--- config.mk ---
export PLATFORM = asap7
export DESIGN_NAME = adc_serial_rx
export DESIGN_NICKNAME = d
export VERILOG_FILES = /design/src/rtl/adc_serial_rx.sv
export SDC_FILE = /design/constraint.sdc
export NUM_CORES = 1
export LEC_CHECK = 0
export CAP_MARGIN = 20
export CORE_UTILIZATION = 25
export CORNER = BC
export DETAILED_ROUTE_END_ITERATION = 8
export DONT_BUFFER_PORTS = 1
export GPL_TIMING_DRIVEN = 1
export PLACE_DENSITY = 0.4
export SYNTH_ARGS = -nofsm -noshare
export SYNTH_HDL_FRONTEND = slang
export SYNTH_SLANG_ARGS = --single-unit
--- constraint.sdc ---
# times in ps, capacitances in fF
create_clock -name clk -period 180 [get_ports clk]
set_input_delay 27 -clock clk [delete_from_list [all_inputs] [get_ports clk]]
set_output_delay 27 -clock clk [all_outputs]
set_load 3 [all_outputs]
--- src/rtl/adc_serial_rx.sv ---
// Serial receiver for a 16-bit SPI-style ADC frame: drives adc_cs_n/adc_sclk from the
// divider strobes, shifts in 16 bits MSB first and presents a DATA_W-bit sample.
module adc_serial_rx #(
  parameter int HALF_CLKS = 66,
  parameter int DATA_W    = 12
) (
  input  logic              clk,
  input  logic              rst,
  input  logic              sclk_tick,
  input  logic              frame_tick,
  input  logic              sdata,
  output logic              adc_cs_n,
  output logic              adc_sclk,
  output logic [DATA_W-1:0] sample,
  output logic              sample_valid,
  output logic              frame_err,
  output logic [1:0]        dbg_state
);

  localparam int FRAME_BITS = 16;
  localparam int HW         = $clog2(HALF_CLKS + 1);

  typedef enum logic [1:0] {
    IDLE   = 2'd0,
    ACTIVE = 2'd1,
    DONE   = 2'd2
  } state_t;

  state_t                state, state_nxt;
  logic                  sdata_meta, sdata_sync;
  logic [FRAME_BITS-1:0] shift;
  logic [4:0]            bit_cnt;
  logic [HW-1:0]         half_cnt;
  logic                  fall_req;
  logic                  frame_start, rise_now, bit_tick;

  assign frame_start = sclk_tick & frame_tick;
  // rise_now marks the end of a low half-period; capture happens on that same edge.
  assign rise_now    = (state == ACTIVE) && !adc_sclk && (half_cnt == '0);
  // Ticks while a half-period is still counting or a fall is pending are dropped.
  assign bit_tick    = (state == ACTIVE) && sclk_tick && adc_sclk && !fall_req;
  assign dbg_state   = state;

  always_ff @(posedge clk or posedge rst) begin
    if (rst) begin
      sdata_meta <= 1'b0;
      sdata_sync <= 1'b0;
    end else begin
      sdata_meta <= sdata;
      sdata_sync <= sdata_meta;
    end
  end

  always_ff @(posedge clk or posedge rst) begin
    if (rst) state <= IDLE;
    else     state <= state_nxt;
  end

  always_comb begin
    state_nxt = state;
    case (state)
      IDLE:    if (frame_start) state_nxt = ACTIVE;
      ACTIVE:  if (rise_now && bit_cnt == 5'(FRAME_BITS - 1)) state_nxt = DONE;
      DONE:    state_nxt = IDLE;
      default: state_nxt = IDLE;
    endcase
  end

  // sample_valid is a one-clk strobe with no backpressure: the consumer must take
  // sample/frame_err on the cycle sample_valid is high; both then hold until the next strobe.
  always_ff @(posedge clk or posedge rst) begin
    if (rst) begin
      adc_cs_n     <= 1'b1;
      adc_sclk     <= 1'b1;
      sample       <= '0;
      sample_valid <= 1'b0;
      frame_err    <= 1'b0;
      shift        <= '0;
      bit_cnt      <= '0;
      half_cnt     <= '0;
      fall_req     <= 1'b0;
    end else begin
      sample_valid <= 1'b0;
      case (state)
        IDLE: begin
          if (frame_start) begin
            adc_cs_n <= 1'b0;
            bit_cnt  <= '0;
            shift    <= '0;
            fall_req <= 1'b1;
          end
        end
        ACTIVE: begin
          if (fall_req) begin
            adc_sclk <= 1'b0;
            half_cnt <= HW'(HALF_CLKS - 1);
            fall_req <= 1'b0;
          end else if (rise_now) begin
            adc_sclk <= 1'b1;
            shift    <= {shift[FRAME_BITS-2:0], sdata_sync};
            bit_cnt  <= bit_cnt + 5'd1;
          end else if (!adc_sclk) begin
            half_cnt <= half_cnt - HW'(1);
          end else if (bit_tick) begin
            fall_req <= 1'b1;
          end
        end
        DONE: begin
          adc_cs_n     <= 1'b1;
          sample       <= shift[DATA_W-1:0];
          frame_err    <= |shift[FRAME_BITS-1:DATA_W];
          sample_valid <= 1'b1;
        end
        default: ;
      endcase
    end
  end

endmodule

* Word level (Yosys, flattened, before mapping)
Index checks and enable logic that the tools add are counted.
** Storage, ports and cells
- Register bits :: 49
- Output and inout bits :: 18
- Logic and storage cells :: 69
** Cells by class
- Add/subtract/negate cells :: 2
- Equal/unequal tests :: 9
- Multiplexer cells :: 25
- Bitwise logic cells :: 1
- Reduce and logical (&&, ||, !) cells :: 20
** Operators by type and width (number)
- two-way mux 16 bit :: 3
- one-hot mux 16 bit (2 select lines) :: 1
- two-way mux 7 bit :: 3
- two-way mux 5 bit :: 3
- one-hot mux 5 bit (2 select lines) :: 1
- two-way mux 1 bit :: 9
- inequality test 2 bit, second input constant :: 4
- AND reduction 2 bit :: 4
- zero test 7 bit :: 1
- subtractor 7 x 1 -> 7 bit, second input constant :: 1
- logical AND 1 bit :: 6
- nonzero test 2 bit :: 3
- adder 5 x 1 -> 5 bit, second input constant :: 1
- == test 5 x 4 -> 1 bit, second input constant :: 1
- two-way mux 2 bit :: 2
- inequality test 2 x 1 -> 1 bit, second input constant :: 2
- one-hot mux 1 bit (2 select lines) :: 2
- one-hot mux 2 bit (2 select lines) :: 1
- AND reduction 4 bit :: 1
- OR reduction 4 bit :: 1
- AND reduction 3 bit :: 1
- == test 2 x 1 -> 1 bit, second input constant :: 1
- == test 2 bit, second input constant :: 1
- zero test 1 bit :: 2
- 2 further kinds :: 2

* Logic depth before layout (Yosys ltp)
Gate-level depths: netlist of the first run.
- Word-level depth :: 9
- Mapped depth :: 7
- Gate-level depth less buffers :: 5

* Least setup slack after synthesis of the first run
No wires, ideal clock.
- Path type :: register to register
- Start point :: register half_cnt[0]
- End point :: register shift[2]
- Library setup time :: 15.3 ps
- Arrival time :: 177.0 ps
- Path slack :: -12.3 ps
- Cell stages (with the launch flop) :: 6
- Clock period less this slack :: 192.3 ps
- Cells stage by stage :: DFFASRHQNx1 AND4x2 NAND2x2 AOI221x1 BUFx6f OAI21x1
** Between the ends
- Longest elaborated chain between the ends :: 4
** RTL lines
- start: declaration :: line 33 : logic [HW-1:0] half_cnt;
- start signal: assignment :: line 96 : half_cnt <= HW'(HALF_CLKS - 1);
- start signal: assignment :: line 103 : half_cnt <= half_cnt - HW'(1);
- zero test 7 bit :: line 39 : assign rise_now = (state == ACTIVE) && !adc_sclk && (half_cnt == '0);
- logical AND 1 bit :: line 39
- inequality test 2 bit (no source line)
- AND reduction 4 bit (no source line)
- end signal: assignment :: line 100 : shift <= {shift[FRAME_BITS-2:0], sdata_sync};
- end: declaration :: line 31 : logic [FRAME_BITS-1:0] shift;
Every way passes these cells.
A chain may end at the register's enable or synchronous reset.

* Final worst setup path of the first run
- Start point :: register half_cnt[3]
- End point :: register shift[4]
Same word-level chain as after synthesis.

==> flow_metrics.py, run 1 <==
metrics = {
    "sta": {
        "finalCriticalPeriod_ps": 173.5,
        "rsz0062_at_grt": "false",
        "finalClockSkew_ps": 2.987,
        "worst_slack_ps": 6.464,
        "max_freq_mhz": 5762,
        "worst_slew_pin_slew_ps": 53.32,
        "whs_ps": -0.6899,
        "hold_viol_final": 3,
        "drv_slew": 0,
        "timing.slew.headroom_pct": 83.34,
        "finalSetupViolations": 0,
        "min_period_over_period_pct": 96.41,
    },
    "power_and_ir_drop": {
        "p_int_w": 0.0007576,
        "powerDensity_mw_per_mm2": 31480,
        "p_seq_share_pct": 34.0,
        "switching_share_pct": 42.06,
        "power_switching_w": 0.0005499,
        "pwr-share-comb_pct": 49.0,
        "p_leak_nw": 19.61,
        "p_clk_share_pct": 17.0,
        "peakVddDrop_mv": 8.781,
    },
    "place": {
        "routabilityCongestion": 0.5078,
        "hpwl_um": 459.2,
        "io_buffers": 0,
        "dp_cells": 359,
        "dp_slack_ps": -0.3495,
    },
    "cts": {
        "insertion_delay_ps": 44,
        "cts_sinks": 49,
        "clockRootBuffer": "BUFx4",
        "clk_pin_slew_worst_paths_ps": 22,
        "cts_buffers": 5,
        "cts_tree": "built",
        "htree_levels": 2,
        "clock_path_buffers": 2,
    },
    "setup_path": {
        "rr_startpoint": "half_cnt[3]",
        "critPathLaunch": "half_cnt[3]",
        "path_depth": 5,
        "worst_setup_path_end_kind": "flop",
        "endpoint": "shift[4]",
        "critPathLaunchType": "flop",
        "critPathMaxFanout": 6,
        "r2r_slack_ps": 6,
        "arrival_ps": 204,
        "cp.required_ps": 211,
        "r2r_cells": 5,
        "crit_slowest_cell": "DFFASRHQNx1",
        "path_cells": "AND4x2 > NAND2x2 > BUFx3 > OR5x1 > OAI21x1",
        "crit_buf_inv": 1,
        "cpLargestDelayFamily": "simple AND/OR/NAND/NOR gates",
        "path_class": "flop to flop",
        "slowest_delay_ps": 46,
        "rr_endpoint": "shift[4]",
    },
    "job": {
        "maxCapViolCount": 0,
    },
    "grt": {
        "grt_max_degree": 23,
        "grt_pass1_vias": 2031,
        "grt_pass1_wl_mm": 1.061,
        "grt_overflow": 0,
        "gr-usage-all-layers_pct": 4.392,
    },
    "die": {
        "die_h_um": 13.69,
        "core_um2": 131.7,
        "fp.dieW_um": 13.69,
        "dieArea_um2": 187.4,
        "pin_count": 23,
        "start_util_pct": 25.95,
        "fp-row-count": 42,
    },
    "routing": {
        "initialDrtViolationCount": 39,
        "drt-total-wl_um": 651,
        "route.detailed.drc": 0,
        "vias": 2303,
        "wl_m2_um": 276,
        "wire_per_inst_um": 1.713,
        "firstDrtPassIters": 3,
        "routed-wl-m4_um": 38,
        "vias_per_cell": 6.061,
        "postRouteAntennaNets": 0,
        "wl_m3_um": 316,
    },
    "synthesis": {
        "ys_seq_area_share_pct": 54.37,
        "yosys_warnings": 1,
        "yosys_register_bits": 49,
        "syn_area_um2": 34.16,
        "synth_area_per_cell_um2": 0.1567,
        "netlist_instances": 218,
        "synth.distinct_cells": 30,
    },
    "layout": {
        "fin_cells": 380,
        "diodes": 0,
        "fin_nets": 300,
        "mostFrequentLayoutCells": "DFFASRHQNx1 (49), TIEHIx1 (49), INVx1 (32), BUFx3 (21), OAI21x1 (17)",
        "drive_gt1_share_pct": 23.99,
        "area_growth_pct": 21.60,
    },
    "outcome": {
        "violations": "negative hold slack",
        "status": "finished, violations left",
    },
    "worst_hold_path": {
        "hold_class": "input pin to async pin",
    },
}
stage by stage:
step | cell area, um2 | util [%] | setup TNS, ps | total power (W)
after floorplan | 36.29 | - | -123.4 | 0.0009621
after global placement | 39.64 | 30.11 | -8.342 | 0.001078
after detailed placement | 39.64 | 30.11 | -0.4400 | 0.001073
after CTS | 41.22 | 31.31 | 0 | 0.001306
after global routing | 41.54 | 31.55 | 0 | 0.001369
final | 41.54 | 31.55 | 0 | 0.001308
worst register-to-register path, stage delays in order (launching register included):
cell	delay (ps)
DFFASRHQNx1	46
AND4x2	39
NAND2x2	14
BUFx3	19
OR5x1	36
OAI21x1	7
cells by family after synthesis:
group	Yosys count	synth area share, %
compound gates	53	18.05
simple gates	68	19.42
xor+xnor	2	0.9390
buf+inv	45	7.085
flops	49	54.37
other cells	1	0.1280
worst min path at each step:
| stage | from | to | slack [ps] | depth (start not counted) |
|---|---|---|---|---|
| after global routing | rst | dbg_state[1] | 0.1 | 3 |
| after global placement | sdata | sdata_meta | 17 | 0 |
| after detailed placement | sdata | sdata_meta | 17 | 0 |
| after floorplan | sdata | sdata_meta | 17 | 0 |
| final | rst | dbg_state[1] | -0.7 | 3 |
| after CTS | rst | dbg_state[1] | 0.5 | 3 |
synth_stat cells:
cell type	number	area, um2
AND4x2	1	0.1166
AND3x1	14	1.225
OR3x1	1	0.08748
OA22x2	1	0.1458
NAND2x2	1	0.1458
TIEHIx1	1	0.04374
BUFx2	9	0.6561
AND4x1	4	0.4082
AO221x1	5	0.7290
OR5x1	16	1.866
AO221x2	1	0.1604
OA21x2	12	1.225
NAND2x1	16	1.400
AO32x1	4	0.4666
AND5x1	2	0.2333
INVx4	1	0.08748
AND2x2	8	0.6998
DFFASRHQNx1	49	18.57
OR4x1	1	0.1021
AO21x1	6	0.5249
AOI221x1	1	0.2041
NOR2x1	4	0.3499
BUFx3	1	0.08748
XNOR2x2	2	0.3208
OAI22x1	1	0.1458
OA211x2	2	0.2333
BUFx6f	1	0.1458
INVx1	33	1.443
OAI21x1	17	1.983
AOI21x1	3	0.3499
power by group through the flow:
stage                     sequential (W)  combinational (W)  clock (W)
after floorplan                 0.000460           0.000502          0
after global placement          0.000460           0.000618          0
after detailed placement        0.000459           0.000614          0
after CTS                       0.000450           0.000627   0.000229
after global routing            0.000451           0.000679   0.000239
final                           0.000445           0.000640   0.000222
state kept, by name, indices dropped and copies added (netlist names), 2 cells and up:
name,count
dbg_state,2
bit_cnt,5
half_cnt,7
shift,16
sample,12
layer usage:
metal / track usage, % / up-vias / share of wire (%)
M1: - / 872 / -
M2: 10.18 / 1301 / 42
M3: 8.650 / 107 / 49
M4: 1.331 / 23 / 5.8
M5: 1.280 / 0 / 2.8
M6: 0 / 0 / 0
M7: 0 / - / 0
cell type report:
class,instances,area [um2]
clock buffer,5,0.5103
clock inverter,3,0.2479
fill,621,90.12
inverter,34,1.545
multi-input combinational,123,13.12
sequential,49,18.57
tap,84,2.449
tie,49,2.143
timing repair buffer,33,2.945
what timing repair did:
item                                   CTS  global route
gates resized for setup                  0             2
hold buffers                             8             0
setup buffers                            2             3
pin swaps                                1             0
setup endpoints to repair               16            23
endpoints found under the hold margin    6             0
(Power assumes the default switching activity.)
==> inputs of run 2 (changes only) <==
--- a/config.mk
+++ b/config.mk
@@ -11,7 +11,7 @@
 export DETAILED_ROUTE_END_ITERATION = 8
 export DONT_BUFFER_PORTS = 1
 export GPL_TIMING_DRIVEN = 1
-export PLACE_DENSITY = 0.4
+export PLACE_DENSITY = 0.39
 export SYNTH_ARGS = -nofsm -noshare
 export SYNTH_HDL_FRONTEND = slang
 export SYNTH_SLANG_ARGS = --single-unit
==> constraint.sdc (replaced) <==
# times in ps, capacitances in fF
create_clock -name clk -period 190 [get_ports clk]
set_input_delay 28.5 -clock clk [delete_from_list [all_inputs] [get_ports clk]]
set_output_delay 28.5 -clock clk [all_outputs]
set_load 3 [all_outputs]
==> run 2 against run 1 <==
The flow now finishes without violations; clock power rose by 3%; cell count fell by 1.3%; largest cell class unchanged; sequential power fell by 5.4%; die area did not move.
==> flow_metrics.py, run 2 (synthesis results as in run 1) <==
metrics = {
    "power_and_ir_drop": {
        "p_seq_share_pct": 33.9,
        "powerDensity_mw_per_mm2": 30160,
        "p_leak_nw": 19.18,
        "peakVddDrop_mv": 7.904,
        "p_clk_share_pct": 18.4,
        "power_switching_w": 0.0005155,
        "p_int_w": 0.0007263,
        "pwr-share-comb_pct": 47.7,
        "switching_share_pct": 41.51,
    },
    "routing": {
        "routed-wl-m4_um": 42,
        "firstDrtPassIters": 4,
        "vias_per_cell": 5.984,
        "route.detailed.drc": 0,
        "initialDrtViolationCount": 39,
        "wl_m2_um": 278,
        "wire_per_inst_um": 1.733,
        "vias": 2244,
        "wl_m3_um": 308,
        "postRouteAntennaNets": 0,
        "drt-total-wl_um": 650,
    },
    "cts": {
        "cts_tree": "built",
        "clock_path_buffers": 2,
        "cts_buffers": 5,
        "clockRootBuffer": "BUFx4",
        "clk_pin_slew_worst_paths_ps": 21,
        "htree_levels": 2,
        "cts-resized-gates": 0,
        "cts_sinks": 49,
        "insertion_delay_ps": 45,
    },
    "layout": {
        "fin_cells": 375,
        "design_area_um2": 41.17,
        "diodes": 0,
        "largest_reg_flops": 16,
        "final_util_pct": 31.27,
        "drive_gt1_share_pct": 22.34,
        "regMostFlops": "shift",
        "fin_nets": 295,
        "mostFrequentLayoutCells": "DFFASRHQNx1 (49), TIEHIx1 (49), INVx1 (33), OAI21x1 (17), BUFx3 (17)",
        "area_growth_pct": 20.53,
        "fillers": 660,
        "reg.largest.list": "shift (16), sample (12), half_cnt (7)",
    },
    "grt": {
        "grt_overflow": 0,
        "grt_pass1_vias": 2092,
        "grt_pass1_wl_mm": 1.083,
        "grt_max_degree": 36,
        "gr-usage-all-layers_pct": 4.524,
    },
    "sta": {
        "finalCriticalPeriod_ps": 180.7,
        "fin_tns_setup_ps": 0,
        "hold_viol_final": 0,
        "worst_slack_ps": 9.338,
        "max_freq_mhz": 5535,
        "min_period_over_period_pct": 95.09,
        "worst_slew_pin_slew_ps": 51.65,
        "finalClockSkew_ps": 2.971,
        "drv_slew": 0,
        "timing.slew.headroom_pct": 83.86,
        "finalSetupViolations": 0,
        "rsz0062_at_grt": "false",
    },
    "worst_hold_path": {
        "hold_class": "input pin to flop",
        "hp-start": "frame_tick",
    },
    "die": {
        "fp-row-count": 42,
        "start_util_pct": 25.95,
        "dieArea_um2": 187.4,
        "pin_count": 23,
        "die_h_um": 13.69,
        "fp.dieW_um": 13.69,
        "core_um2": 131.7,
    },
    "setup_path": {
        "rr_startpoint": "dbg_state[0]",
        "cp.required_ps": 222,
        "critPathLaunch": "dbg_state[0]",
        "arrival_ps": 212,
        "critPathLaunchType": "flop",
        "critPathMaxFanout": 20,
        "path_class": "flop to flop",
        "worst_setup_path_end_kind": "flop",
    },
    "place": {
        "dp_cells": 357,
        "routabilityCongestion": 0.5116,
        "io_buffers": 0,
        "dp_slack_ps": 6.304,
        "postPlaceCellArea_um2": 39.51,
        "hpwl_um": 439,
    },
    "outcome": {
        "status": "complete, no violations",
    },
    "job": {
        "maxCapViolCount": 0,
    },
}
-- run 2: cell types whose count changed in the layout (fill, tap and decap cells not counted), sizes merged --
cell and delta:
BUF -4, INV -1
-- run 2: worst max-delay path, stage by stage, from the launching register on --
cell         delay [ps]
DFFASRHQNx1          55
BUFx6f               23
AND3x1               15
INVx1                11
AOI221x1             13
BUFx3                31
OAI21x1              14
-- run 2: area by class of cell --
| type | count | area, um2 | area share, % |
|---|---|---|---|
| repair buffers | 28 | 2.508 | 6.091 |
| multi-input cells | 123 | 13.12 | 31.87 |
| clock inverters | 2 | 0.1604 | 0.3895 |
| flip-flops and latches | 49 | 18.57 | 45.11 |
| clock buffers | 6 | 0.6853 | 1.664 |
| well taps | 84 | 2.449 | 5.949 |
| tie cells | 49 | 2.143 | 5.205 |
| inverters | 34 | 1.531 | 3.718 |
-- run 2: repair_timing --
item | CTS | global route
endpoints found under the hold margin | 52 | 2
hold buffers | 7 | 1
setup buffers | 0 | 2
endpoints found under the setup margin | 0 | 16
-- run 2: worst paths after layout --
check                               end  slack, ps  cells past startpoint
min reg2reg                  sdata_sync         31                      1
max                           shift[10]          9                      6
max in group asynchronous      adc_cs_n        146                      4
min                        dbg_state[0]          4                      3
max reg2reg                   shift[10]          9                      6
min in group asynchronous    bit_cnt[2]         12                      4
-- run 2: power by group through the flow --
stage / Sequential, W / Combinational (W) / Clock [W]
2_1_floorplan: 0.000436 / 0.000475 / 0
4_1_cts: 0.000423 / 0.000591 / 0.000238
3_3_place_gp: 0.000432 / 0.000585 / 0
6_report: 0.000421 / 0.000592 / 0.000228
5_1_grt: 0.000427 / 0.000627 / 0.000251
3_5_place_dp: 0.000432 / 0.000584 / 0
-- run 2: stage by stage --
| step | hold slack, ps | power, W |
|---|---|---|
| 2_1_floorplan | 18.53 | 0.0009114 |
| 5_1_grt | 1.020 | 0.001306 |
| 4_1_cts | 1.031 | 0.001252 |
| 3_3_place_gp | 18.58 | 0.001017 |
| 6_report | 4.292 | 0.001242 |
| 3_5_place_dp | 18.58 | 0.001016 |
-- run 2: per-layer routing --
| metal | GRT usage [%] | vias up | share of wire (%) |
|---|---|---|---|
| M4 | 1.976 | 19 | 6.5 |
| M7 | 0 | - | 0 |
| M1 | - | 862 | - |
| M2 | 10.27 | 1276 | 43 |
| M6 | 0 | 0 | 0 |
| M3 | 8.506 | 87 | 47 |
| M5 | 1.475 | 0 | 3.1 |
